`src/rtl/anneal_pkg.sv`:
```
// Shared types and default sizing for the anneal sequencer and its timer.
package anneal_pkg;

  localparam int SWEEP_W_DEF     = 16;
  localparam int GAP_W_DEF       = 8;
  localparam int TIMEOUT_CYC_DEF = 1023;

  typedef enum logic [2:0] {
    ST_IDLE,
    ST_FIRE,
    ST_WAIT_NET,
    ST_MU,
    ST_GAP,
    ST_READ,
    ST_DONE
  } state_e;

  function automatic int max_int(input int a, input int b);
    return (a > b) ? a : b;
  endfunction

endpackage

```
`src/rtl/anneal_sequencer_cycle_timer.sv`:
```
// Loadable down-counter shared by the inter-sweep gap and the network-wait watchdog.
module cycle_timer #(
  parameter int W = 8
) (
  input  logic         clk,
  input  logic         reset,
  input  logic         load,
  input  logic         enable,
  input  logic [W-1:0] load_val,
  output logic         expired
);

  logic [W-1:0] cnt_q, cnt_d;

  always_comb begin
    cnt_d = cnt_q;
    if (load) begin
      cnt_d = load_val;
    end else if (enable && (cnt_q != '0)) begin
      cnt_d = cnt_q - 1'b1;
    end
  end

  always_ff @(posedge clk) begin
    if (reset) begin
      cnt_q <= '0;
    end else begin
      cnt_q <= cnt_d;
    end
  end

  assign expired = (cnt_q == '0);

endmodule

```
`src/rtl/anneal_sequencer.sv`:
```
// Sweep sequencer for the annealing neuron array: fire, settle, mu update, gap, readout.
// Define ANNEAL_SEQ_WATCHDOG_EN to build in the WAIT_NET watchdog and the timeout flag.
//
// state    | meaning
// IDLE     | waiting for start, config not yet latched
// FIRE     | one-cycle fire strobe to the neuron array
// WAIT_NET | waiting for the spike network to settle
// MU       | one-cycle mu-update strobe
// GAP      | idle gap of gap_cycles+1 cycles after a sweep
// READ     | readout requested, waiting for read_done
// DONE     | one-cycle run-complete pulse
module anneal_sequencer
  import anneal_pkg::*;
#(
  parameter int SWEEP_W     = SWEEP_W_DEF,
  parameter int GAP_W       = GAP_W_DEF,
  parameter int TIMEOUT_CYC = TIMEOUT_CYC_DEF
) (
  input  logic               clk,
  input  logic               reset,
  input  logic               start,
  input  logic               abort,
  input  logic [SWEEP_W-1:0] num_sweeps,
  input  logic [SWEEP_W-1:0] mu_period,
  input  logic [GAP_W-1:0]   gap_cycles,
  input  logic               network_done,
  input  logic               read_done,
  output logic               fire_pulse,
  output logic               mu_pulse,
  output logic               rd,
  output logic               busy,
  output logic               done,
  output logic               timeout,
  output logic [SWEEP_W-1:0] sweep_cnt
);

  localparam int WD_W  = $clog2(TIMEOUT_CYC + 1);
  localparam int TMR_W = max_int(GAP_W, WD_W);

  state_e             state_q, state_d;
  logic [SWEEP_W-1:0] num_q, mu_per_q, sweep_q, mu_cnt_q, mu_next;
  logic [GAP_W-1:0]   gap_q;
  logic               fire_q, mu_q, rd_q, busy_q, done_q;
  logic               latch, sweep_inc, mu_hit;
  logic               tmr_load, tmr_en, tmr_expired;
  logic [TMR_W-1:0]   tmr_val;
`ifdef ANNEAL_SEQ_WATCHDOG_EN
  logic               wd_trip;
  logic               timeout_q;
`endif

  // mu_cnt_q tracks sweeps since the last mu update, so the modulo test is a compare.
  assign mu_next = mu_cnt_q + 1'b1;
  assign mu_hit  = (mu_per_q != '0) && (mu_next == mu_per_q);

  always_comb begin
    state_d   = state_q;
    latch     = 1'b0;
    sweep_inc = 1'b0;
    tmr_load  = 1'b0;
    tmr_en    = 1'b0;
    tmr_val   = '0;
`ifdef ANNEAL_SEQ_WATCHDOG_EN
    wd_trip   = 1'b0;
`endif
    case (state_q)
      ST_IDLE: begin
        if (start) begin
          latch   = 1'b1;
          state_d = (num_sweeps == '0) ? ST_DONE : ST_FIRE;
        end
      end
      ST_FIRE: begin
        state_d = ST_WAIT_NET;
`ifdef ANNEAL_SEQ_WATCHDOG_EN
        tmr_load = 1'b1;
        tmr_val  = TMR_W'(TIMEOUT_CYC - 1);
`endif
      end
      ST_WAIT_NET: begin
        if (network_done) begin
          sweep_inc = 1'b1;
          if (mu_hit) begin
            state_d = ST_MU;
          end else begin
            state_d  = ST_GAP;
            tmr_load = 1'b1;
            tmr_val  = TMR_W'(gap_q);
          end
`ifdef ANNEAL_SEQ_WATCHDOG_EN
        end else if (tmr_expired) begin
          wd_trip = 1'b1;
          state_d = ST_DONE;
        end else begin
          tmr_en = 1'b1;
`endif
        end
      end
      ST_MU: begin
        state_d  = ST_GAP;
        tmr_load = 1'b1;
        tmr_val  = TMR_W'(gap_q);
      end
      ST_GAP: begin
        if (tmr_expired) begin
          state_d = (sweep_q == num_q) ? ST_READ : ST_FIRE;
        end else begin
          tmr_en = 1'b1;
        end
      end
      ST_READ: begin
        if (read_done) begin
          state_d = ST_DONE;
        end
      end
      ST_DONE: begin
        state_d = ST_IDLE;
      end
      default: begin
        state_d = ST_IDLE;
      end
    endcase

    if (abort) begin
      state_d   = ST_IDLE;
      latch     = 1'b0;
      sweep_inc = 1'b0;
      tmr_load  = 1'b0;
      tmr_en    = 1'b0;
`ifdef ANNEAL_SEQ_WATCHDOG_EN
      wd_trip   = 1'b0;
`endif
    end
  end

  // Outputs are decoded from the next state so every strobe is registered yet lines up with its state.
  always_ff @(posedge clk) begin
    if (reset) begin
      state_q  <= ST_IDLE;
      num_q    <= '0;
      mu_per_q <= '0;
      gap_q    <= '0;
      sweep_q  <= '0;
      mu_cnt_q <= '0;
      fire_q   <= 1'b0;
      mu_q     <= 1'b0;
      rd_q     <= 1'b0;
      busy_q   <= 1'b0;
      done_q   <= 1'b0;
    end else begin
      state_q <= state_d;
      fire_q  <= (state_d == ST_FIRE);
      mu_q    <= (state_d == ST_MU);
      rd_q    <= (state_d == ST_READ);
      busy_q  <= (state_d != ST_IDLE);
      done_q  <= (state_d == ST_DONE);
      if (latch) begin
        num_q    <= num_sweeps;
        mu_per_q <= mu_period;
        gap_q    <= gap_cycles;
        sweep_q  <= '0;
        mu_cnt_q <= '0;
      end else if (sweep_inc) begin
        sweep_q  <= sweep_q + 1'b1;
        mu_cnt_q <= mu_hit ? '0 : mu_next;
      end
    end
  end

`ifdef ANNEAL_SEQ_WATCHDOG_EN
  always_ff @(posedge clk) begin
    if (reset) begin
      timeout_q <= 1'b0;
    end else if (latch) begin
      timeout_q <= 1'b0;
    end else if (wd_trip) begin
      timeout_q <= 1'b1;
    end
  end

  assign timeout = timeout_q;
`else
  assign timeout = 1'b0;
`endif

  cycle_timer #(
    .W(TMR_W)
  ) u_timer (
    .clk      (clk),
    .reset    (reset),
    .load     (tmr_load),
    .enable   (tmr_en),
    .load_val (tmr_val),
    .expired  (tmr_expired)
  );

  assign fire_pulse = fire_q;
  assign mu_pulse   = mu_q;
  assign rd         = rd_q;
  assign busy       = busy_q;
  assign done       = done_q;
  assign sweep_cnt  = sweep_q;

endmodule

```
`config.mk`:
```
export PLATFORM = asap7
export DESIGN_NAME = anneal_sequencer
export DESIGN_NICKNAME = d
export VERILOG_FILES = /design/src/rtl/anneal_pkg.sv /design/src/rtl/anneal_sequencer_cycle_timer.sv /design/src/rtl/anneal_sequencer.sv
export SDC_FILE = /design/constraint.sdc
export NUM_CORES = 1
export LEC_CHECK = 0
export ABC_AREA = 1
export CAP_MARGIN = 20
export CORE_MARGIN = 0.75
export CORE_UTILIZATION = 45
export CORNER = BC
export DETAILED_ROUTE_END_ITERATION = 16
export DONT_BUFFER_PORTS = 1
export GPL_ROUTABILITY_DRIVEN = 0
export MAX_ROUTING_LAYER = M5
export PLACE_DENSITY = 0.67
export SYNTH_ARGS = -nofsm -noshare
export SYNTH_HDL_FRONTEND = slang
export SYNTH_SLANG_ARGS = --single-unit
```
`constraint.sdc`:
```
# times in ps, capacitances in fF
create_clock -name clk -period 280 [get_ports clk]
set_input_delay 14 -clock clk [delete_from_list [all_inputs] [get_ports clk]]
set_output_delay 14 -clock clk [all_outputs]
set_load 5 [all_outputs]
```
==> Word level (Yosys, flattened, before mapping) <==
Cells that the tools add are included.
{ "totals": {"regBits": 90, "in_bits": 46, "word_cells": 64} }
{ "classes": {"n_reduce_logical": 10, "n_eq_ne": 11, "addsub": 3, "muxes": 28} }
{ "ops": {"columns": ["operator", "count"], "rows": [
  ["$add 16x1->16 const B", 2],
  ["$eq 16x16->1", 2],
  ["$mux 3", 8],
  ["$mux 10", 2],
  ["$pmux 3 s6", 1],
  ["$logic_not 16->1", 1],
  ["$mux 16", 1],
  ["$mux 8", 2],
  ["$pmux 8 s2", 1],
  ["$reduce_bool 16->1", 1],
  ["$eq 3x3->1 const B", 4],
  ["$mux 1", 12],
  ["$logic_not 10->1", 1],
  ["$reduce_bool 10->1", 1],
  ["$sub 10x1->10 const B", 1],
  ["$eq 3x2->1 const B", 3],
  ["$eq 3x1->1 const B", 2],
  ["$logic_not 3->1", 1],
  ["$reduce_bool 3->1", 1],
  ["$logic_and 1x1->1", 2],
  ["$pmux 1 s2", 1],
  ["$reduce_bool 2->1", 1],
  ["$reduce_or 2->1", 1]
]} }

==> Depth between registers and ports, before layout <==
Gate-level depths: netlist of run 1.
{ "depth": {"depth_word": 8, "mapped_depth": 15, "ltp_nobuf": 14} }

==> By module <==
A second synthesis of run 1 with hierarchy kept.
{ "hier_totals": {"hier_cells": 710, "area_unflattened_um2": 85.847} }
{ "modules_own_cells": {"columns": ["mod", "seq_area_each_um2", "n_inst", "area_each_um2", "cells_per_inst"], "rows": [
  ["anneal_sequencer", 23.328, 1, 74.548, 614],
  ["cycle_timer", 2.916, 1, 11.300, 96]
]} }

==> Worst setup path after synthesis of run 1 <==
No wires, ideal clock.
{ "synth_path": {"path_type": "register -> register", "from": "reg mu_cnt_q[2]", "to": "reg u_timer.cnt_q[1]", "path_stages_with_launch": 14, "synth_period_minus_slack_ps": 296.6, "t_arrival_ps": 285.2, "path_slack_ps": -16.6, "setup_time_ps": 11.4, "path_cell_list": "DFFHQNx1 -> NOR2x1 -> NAND2x2 -> NOR2x2 -> NAND2x2 -> NAND2x1 -> XOR2x2 -> NOR2x1 -> NAND3x1 -> OAI21x1 -> NAND2x2 -> NOR2x2 -> NAND2x1 -> AOI21x1"} }
{ "synth_via": {"elab_chain_len": 8, "word_cells_on_any_way": 12, "classes_between": "add/sub (1); eq/ne (1); mux (8); reduce/logical (2)"} }
{ "synth_rtl": {"columns": ["element", "line", "rtl"], "rows": [
  ["from (decl)", "anneal_sequencer.sv:41", "logic [SWEEP_W-1:0] num_q, mu_per_q, sweep_q, mu_cnt_q, mu_next;"],
  ["from (signal assigned)", "anneal_sequencer.sv:165", "mu_cnt_q <= mu_hit ? '0 : mu_next;"],
  ["$add 16x1->16 *", "anneal_sequencer.sv:53", "assign mu_next = mu_cnt_q + 1'b1;"],
  ["$eq 16x16->1 *", "anneal_sequencer.sv:54", "assign mu_hit = (mu_per_q != '0) && (mu_next == mu_per_q);"],
  ["$logic_and 1x1->1 *", "anneal_sequencer.sv:54", null],
  ["$mux 1", "anneal_sequencer.sv:83", "if (mu_hit) begin"],
  ["$mux 1", "anneal_sequencer.sv:81", "if (network_done) begin"],
  ["$pmux 1 s2", "anneal_sequencer.sv:66", "case (state_q)"],
  ["$mux 1", "anneal_sequencer.sv:124", "if (abort) begin"],
  ["$mux 10 or $reduce_bool 2->1 (tied branches)", null, null],
  ["to (signal assigned)", "anneal_sequencer_cycle_timer.sv:28", "cnt_q <= cnt_d;"],
  ["to (decl)", "anneal_sequencer_cycle_timer.sv:13", "logic [W-1:0] cnt_q, cnt_d;"]
]} }
Every way passes the cells marked *; elsewhere a longest branch is shown, timed or not.
A chain may end at the register's enable or synchronous reset.

==> Final worst setup path of run 1 <==
{ "layout_path": {"from": "reg mu_cnt_q[4]", "to": "reg busy_q, in the netlist busy"} }
{ "layout_via": {"elab_chain_len": 8} }
{ "layout_rtl": {"columns": ["element", "line", "rtl"], "rows": [
  ["$add 16x1->16", "anneal_sequencer.sv:53", null],
  ["$eq 16x16->1", "anneal_sequencer.sv:54", null],
  ["$logic_and 1x1->1", "anneal_sequencer.sv:54", null],
  ["$mux 3", "anneal_sequencer.sv:83", null],
  ["$mux 3", "anneal_sequencer.sv:81", null],
  ["$pmux 3 s6", "anneal_sequencer.sv:66", null],
  ["$mux 3", "anneal_sequencer.sv:124", null],
  ["$reduce_bool 3->1", "anneal_sequencer.sv:155", "busy_q <= (state_d != ST_IDLE);"],
  ["to (signal assigned)", "anneal_sequencer.sv:155", null],
  ["to (decl)", "anneal_sequencer.sv:43", "logic fire_q, mu_q, rd_q, busy_q, done_q;"]
]} }
Every way passes these cells.

==> impl_metrics.py, run 1 <==
metrics = {
    "layout": {
        "fin_area_um2": 99.2,
        "fill_cells": 843,
        "nets": 878,
        "area_delta_synth_final_pct": 23.2,
        "layout_common_cells": "BUFx2, NAND2x1, DFFHQNx1",
        "drive_gt1_share_pct": 43.7,
        "post-route-util_pct": 56.2,
        "insertedDiodeCount": 0,
        "layout_commonest_cell": "BUFx2",
    },
    "sta": {
        "tightest_slew_ps": 61.8,
        "min_period_ps": 283,
        "whs_ps": -44.9,
        "finalWorstSetupSlack_ps": -3.44,
        "setup_tns_ps": -14.8,
        "finalSetupViolations": 9,
        "rsz0062_at_grt": "yes",
        "maxSlewViolCount": 0,
        "fin_skew_ps": 3.80,
        "final-hold-violation-count": 7,
        "fin_crit_sh_pct": 101,
        "relSlewSlack_pct": 80.7,
        "fmax_mhz": 3530,
    },
    "critical_path": {
        "r2r_slack_ps": -3,
        "startpoint_type": "register",
        "critPathCaptureType": "register",
        "reg2reg_depth": 14,
        "reg2reg_from": "mu_cnt_q[4]",
        "arrival_ps": 324,
        "cp_max_fo": 4,
        "cp_data_required_time_ps": 320,
        "critical_path_class": "register to register",
        "timing.rr.end": "busy",
    },
    "global_route": {
        "grt_first_pass_wirelength_um": 2800,
        "grt_max_degree": 26,
        "grtUsageTotal_pct": 12.7,
        "grt_pass1_vias": 6061,
        "overflow": 0,
    },
    "detailed_routing": {
        "post_drt_wl_per_cell_um": 1.87,
        "vias_per_cell": 6.47,
        "routed_wl_um": 1750,
        "drt_iter0_drc": 105,
        "antenna_left": 0,
        "dr.pass1.iters": 4,
        "drc": 0,
        "vias": 6046,
    },
    "floorplan": {
        "die-area_um2": 221,
        "fp-row-count": 49,
        "die_h_um": 14.9,
        "initial_core_util_pct": 45.6,
        "fp.coreArea_um2": 176,
        "die_w_um": 14.9,
        "pin_count": 68,
    },
    "outcome": {
        "status": "finished, violations left",
        "violations": "hold timing, setup timing",
    },
    "power_and_ir_drop": {
        "p_sw_w": 0.000282,
        "p_sw_share_pct": 25.2,
        "p_leak_nw": 67.3,
        "p_per_area_nw_per_um2": 11300,
        "sequentialPowerShare_pct": 46.6,
        "p_int_w": 0.000836,
        "power_frac_clock_pct": 37.0,
        "peakVddDrop_mv": 4.26,
        "p_comb_share_pct": 16.3,
    },
    "clocking": {
        "clockBufferDepth": 2,
        "cts_root_buf": "BUFx4",
        "cts_tree": "built",
        "cts_buffers": 9,
        "clock_latency_ps": 50,
        "cts.sinks": 90,
        "h-tree-depth": 3,
        "clk_pin_slew_ps": 22,
    },
    "hold_path": {
        "hold_depth": 1,
        "min_from": "reset",
        "hold_end": "u_timer.cnt_q[5]",
        "min_path_type": "primary input to register",
    },
    "synth": {
        "ys_ff_latch": 90,
        "syn-cell-area_um2": 80.5,
        "synth_nets": 704,
        "syn_avg_cell_area_um2": 0.122,
        "ys_seq_area_share_pct": 32.6,
        "synthDistinctLibCells": 34,
        "syn_inst": 658,
        "yosys_warnings": 1,
    },
    "placement": {
        "dp_slack_ps": -7.07,
        "placed_area_um2": 85.9,
        "port_buffers": 0,
        "place_hpwl_um": 1220,
    },
    "run": {
        "cap_violations": 0,
    },
}
[power by group through the flow]
| stage | registers, W | logic, W | clock network, W |
|---|---|---|---|
| after floorplan | 0.000538 | 0.000119 | 0 |
| after detailed placement | 0.000540 | 0.000132 | 0 |
| after global routing | 0.000522 | 0.000189 | 0.000432 |
| after CTS | 0.000521 | 0.000179 | 0.000416 |
| final | 0.000521 | 0.000183 | 0.000414 |
| after global placement | 0.000540 | 0.000131 | 0 |
[cell families (layout without fill, tap and decap cells)]
family / count (synthesis) / in the layout / share of synthesized area [%]
AOI/OAI and AO/OA: 137 / 137 / 19.0
DFF: 90 / 90 / 32.6
and+or+nand+nor: 280 / 280 / 33.2
other: 1 / 1 / 0.0543
buffers and inverters: 110 / 289 / 7.17
xor gates and xnor gates: 40 / 40 / 8.02
[critical path, cell delays in order (launching register included)]
cell	delay, ps
DFFHQNx1	47
NOR2x1	18
NAND2x1	20
NOR2x2	17
NAND2x2	16
BUFx3	15
XOR2x2	25
XOR2x2	26
NAND3x1	9
NOR2x1	15
BUFx3	16
AOI21x1	8
OAI21x1	13
NAND3x1	14
NAND2x1	13
[cell type report]
type	instances	area [um^2]	share of cell area (%)
multi-input cells	457	48.8	49.1
repair buffers	187	14.7	14.8
well taps	98	2.86	2.88
flip-flops and latches	90	26.3	26.5
clock buffers	14	2.38	2.40
clock inverters	2	0.394	0.397
tie cells	1	0.0437	0.0441
inverters	86	3.85	3.88
[flip-flops by register name, indices dropped and copies added (netlist names), 3 cells and up]
name / cells
num_q: 16
sweep_cnt: 16
mu_cnt_q: 16
state_q: 3
mu_per_q: 16
u_timer.cnt_q: 10
gap_q: 8
[metrics by stage]
step                instances  total power (W)  hold WS, ps
detailed placement        781         0.000673         10.0
global placement          781         0.000672         9.85
CTS                       928          0.00112        -46.2
finish                    935          0.00112        -44.9
floorplan                 658         0.000657         16.8
global route              935          0.00114        -48.5
[worst max path at each step]
stage / start / to / slack, ps / depth (start not counted)
6_report: mu_cnt_q[4] / busy / -3 / 14
5_1_grt: mu_cnt_q[4] / busy / -14 / 17
4_1_cts: mu_cnt_q[3] / u_timer.cnt_q[3] / -2 / 16
3_5_place_dp: mu_cnt_q[6] / mu_cnt_q[5] / -7 / 13
3_3_place_gp: mu_cnt_q[4] / mu_cnt_q[11] / -4 / 13
2_1_floorplan: mu_cnt_q[3] / u_timer.cnt_q[1] / -15 / 13
[cell usage after synthesis]
| cell | n | area share (%) |
|---|---|---|
| NAND2x2 | 7 | 1.3 |
| BUFx2 | 21 | 1.9 |
| NAND3x2 | 1 | 0.36 |
| NAND3x1 | 10 | 2.0 |
| OR3x1 | 3 | 0.33 |
| OAI22x1 | 1 | 0.18 |
| OR5x1 | 1 | 0.14 |
| XNOR2x2 | 8 | 1.6 |
| OR4x1 | 11 | 1.4 |
| OA211x2 | 31 | 4.5 |
| AO21x1 | 11 | 1.2 |
| OAI21x1 | 16 | 2.3 |
| XOR2x2 | 29 | 5.8 |
| AOI221x1 | 1 | 0.25 |
| AOI211x1 | 1 | 0.22 |
| INVx1 | 83 | 4.5 |
| AND5x1 | 1 | 0.14 |
| AND2x2 | 27 | 2.9 |
| BUFx6f | 3 | 0.54 |
| AOI21x1 | 36 | 5.2 |
| XOR2x1 | 2 | 0.43 |
| NOR3x1 | 4 | 0.80 |
| AO22x1 | 1 | 0.16 |
| AND3x1 | 29 | 3.2 |
| INVx2 | 3 | 0.22 |
| NOR2x2 | 5 | 0.91 |
| NOR2x1 | 79 | 8.6 |
| AND4x1 | 6 | 0.76 |
| TIELOx1 | 1 | 0.054 |
| OR2x2 | 5 | 0.54 |
| DFFHQNx1 | 90 | 33 |
| NAND2x1 | 91 | 9.9 |
| XNOR2x1 | 1 | 0.22 |
| OA21x2 | 39 | 4.9 |
[metal layers]
layer / vias up / GRT usage (%) / share of wire (%) / wire length [um]
M1: 2468 / - / - / -
M2: 3206 / 20.5 / 38 / 665
M3: 283 / 21.0 / 51 / 896
M4: 89 / 1.77 / 5.3 / 93
M5: 0 / 4.04 / 5.1 / 89
M6: 0 / - / 0 / 0
M7: - / - / 0 / 0
[repair_timing]
| item | 4_1_cts | 5_1_grt |
|---|---|---|
| hold endpoints to repair | 60 | 9 |
| gates resized for setup | 4 | 4 |
| pin swaps | 2 | 16 |
| setup buffers | 1 | 5 |
| setup endpoints to repair | 21 | 28 |
| hold buffers | 130 | 2 |
Note: power is estimated with default switching activity, not from simulation.
==> run 2: changes to the inputs <==
--- a/config.mk
+++ b/config.mk
@@ -5,7 +5,6 @@
 export SDC_FILE = /design/constraint.sdc
 export NUM_CORES = 1
 export LEC_CHECK = 0
-export ABC_AREA = 1
 export CAP_MARGIN = 20
 export CORE_MARGIN = 0.75
 export CORE_UTILIZATION = 45
==> run 2 against run 1 <==
Compared with the run above:
- the run now ends clean
- largest power group unchanged
- die area is 7.2% lower
- maximum frequency increased by 3.1%
- final cell count decreased by 11%
- core utilization decreased by 1.3 points
- flip-flop and latch count stayed put
- highest routed layer unchanged
- clock skew rose by 0.23 ps
- area after synthesis shrank 7.9%
- first-iteration DRC count is 7.6% lower
==> impl_metrics.py, run 2 <==
metrics = {
    "global_route": {
        "grt_max_degree": 68,
        "grt_pass1_vias": 5632,
        "grtUsageTotal_pct": 12.8,
        "grt_first_pass_wirelength_um": 2640,
        "overflow": 0,
    },
    "synth": {
        "synth_top_area_share_pct": 35.4,
        "syn_avg_cell_area_um2": 0.126,
        "synthFlopType": "DFFHQNx1",
        "yosys.area_share.xor_xnor_pct": 8.89,
        "ys_ff_latch": 90,
        "synth_area_leaders": "DFFHQNx1, OA211x2, NAND2x1",
        "synth_fa_ha_area_share_pct": 0,
        "synth_top_area_cell": "DFFHQNx1",
        "yosys_warnings": 1,
        "yosysMostFrequentCell": "DFFHQNx1",
        "syn_inst": 588,
        "synthDistinctLibCells": 38,
        "synth_compound_area_share_pct": 17.1,
        "syn-cell-area_um2": 74.1,
        "synthSimpleGateAreaFrac_pct": 30.7,
        "ys_seq_area_share_pct": 35.4,
        "async_flop_share_pct": 0,
        "synth_commonest_cells": "DFFHQNx1, INVx1, NAND2x1",
        "synth_comb_area_leader": "simple AND/OR/NAND/NOR gates",
        "synth_nets": 634,
    },
    "clocking": {
        "cts_root_buf": "BUFx4",
        "h-tree-depth": 3,
        "clk_pin_slew_ps": 22,
        "cts_buffers": 9,
        "clockBufferDepth": 2,
        "cts.sinks": 90,
        "cts_tree": "built",
        "cts_resized": 0,
        "clock_latency_ps": 50,
    },
    "run": {
        "cap_violations": 0,
    },
    "layout": {
        "layout_commonest_cell": "BUFx2",
        "layout_common_cells": "BUFx2, DFFHQNx1, INVx1",
        "insertedDiodeCount": 0,
        "post-route-util_pct": 54.9,
        "fin_area_um2": 89.1,
        "drive_gt1_share_pct": 42.9,
        "nets": 778,
        "area_delta_synth_final_pct": 20.2,
    },
    "power_and_ir_drop": {
        "peakVddDrop_mv": 3.70,
        "p_leak_nw": 60.1,
        "p_per_area_nw_per_um2": 11300,
        "total_power_w": 0.00101,
    },
    "critical_path": {
        "arrival_ps": 316,
        "cp_data_required_time_ps": 321,
        "critical_path_class": "register to register",
        "critPathCaptureType": "register",
        "cp_max_fo": 15,
        "startpoint_type": "register",
    },
    "placement": {
        "place_hpwl_um": 1100,
        "port_buffers": 0,
        "placed_area_um2": 77.4,
    },
    "detailed_routing": {
        "routed_wl_um": 1640,
        "route.m3.wl_um": 789,
        "drc": 0,
        "wl_m2_um": 663,
        "vias": 5874,
        "drt_iter0_drc": 97,
        "dr.pass1.iters": 4,
        "antenna_left": 0,
        "m4_length_um": 141,
        "vias_per_cell": 7.08,
        "post_drt_wl_per_cell_um": 1.97,
    },
    "sta": {
        "fin_crit_sh_pct": 98.2,
        "final-hold-violation-count": 0,
        "min_period_ps": 275,
        "fin_skew_ps": 4.03,
        "tightest_slew_ps": 89.6,
        "maxSlewViolCount": 0,
        "relSlewSlack_pct": 72.0,
        "setup_tns_ps": 0,
        "fmax_mhz": 3640,
        "finalSetupViolations": 0,
    },
    "outcome": {
        "status": "finished, final reports clean",
    },
    "hold_path": {
        "min_path_type": "primary input to register",
    },
    "floorplan": {
        "die_w_um": 14.3,
        "fp-row-count": 47,
        "die_h_um": 14.3,
        "initial_core_util_pct": 45.6,
        "die-area_um2": 205,
        "pin_count": 68,
        "fp.coreArea_um2": 162,
    },
}
==> run 2: cell types whose count changed in the layout (fill, tap and decap cells not counted), moves of 21 or more <==
cell,delta
OR3x1,+45
INVx1,-22
OA21x2,-35
NAND2x1,-39
AOI21x1,-26
AO21x1,+21
NOR2x1,-54
==> run 2: repair_timing <==
action / CTS / global route
setup endpoints to repair: 0 / 3
hold buffers: 128 / 0
setup buffers: 0 / 4
endpoints found under the hold margin: 58 / 0
==> run 2: where the power goes <==
group	total [W]	switching [W]	internal [W]
Clock	0.000326	0.000182	0.000144
Sequential	0.000517	0.0000153	0.000502
Combinational	0.000165	0.0000689	0.0000960
==> run 2: layout make-up <==
cell class / instances / area [um^2]
clock buffers: 11 / 1.47
clock inverters: 4 / 0.598
fillers: 811 / 73.3
inverters: 58 / 2.54
multi-input cells: 400 / 42.1
flip-flops and latches: 90 / 26.3
well taps: 94 / 2.74
tie cells: 1 / 0.0437
repair buffers: 172 / 13.4
==> run 2: kinds of logic after synthesis <==
logic type | after synthesis
AND/OR/NAND/NOR | 244
buffers and inverters | 97
AO/OA/AOI/OAI | 115
other | 1
flip-flops | 90
XOR/XNOR | 41
==> run 2: worst paths after layout <==
| check | slack [ps] | cells past startpoint | endpoint | start |
|---|---|---|---|---|
| max | 5 | 9 | mu_pulse | mu_cnt_q[0] |
| min | 7 | 4 | num_q[14] | num_sweeps[14] |
| max reg2reg | 5 | 9 | mu_pulse | mu_cnt_q[0] |
| min reg2reg | 46 | 2 | u_timer.cnt_q[9] | u_timer.cnt_q[9] |
==> run 2: per-layer routing <==
| layer | track usage (%) | vias to the layer above | part of all wire [%] |
|---|---|---|---|
| M5 | 2.82 | 0 | 2.7 |
| M3 | 19.9 | 351 | 48 |
| M2 | 22.4 | 3132 | 40 |
| M7 | - | - | 0 |
| M6 | - | 0 | 0 |
| M4 | 2.48 | 48 | 8.6 |
| M1 | - | 2343 | - |
==> run 2: critical path, cell delays in order, from the launching register on <==
cell and delay [ps]:
DFFHQNx1 44, OR5x1 39, OR5x2 41, AO22x2 21, XNOR2x1 9, AND4x1 23, AND4x2 31, BUFx6f 21
BUFx3 16, AND3x1 17
==> run 2: stage by stage <==
step	std cells	worst slack, ps	hold WS [ps]
after floorplan	588	-26.2	25.1
after global placement	683	8.23	11.3
after detailed placement	683	5.44	11.1
after CTS	826	4.90	4.68
after global routing	830	-0.395	3.49
final	830	4.96	6.56
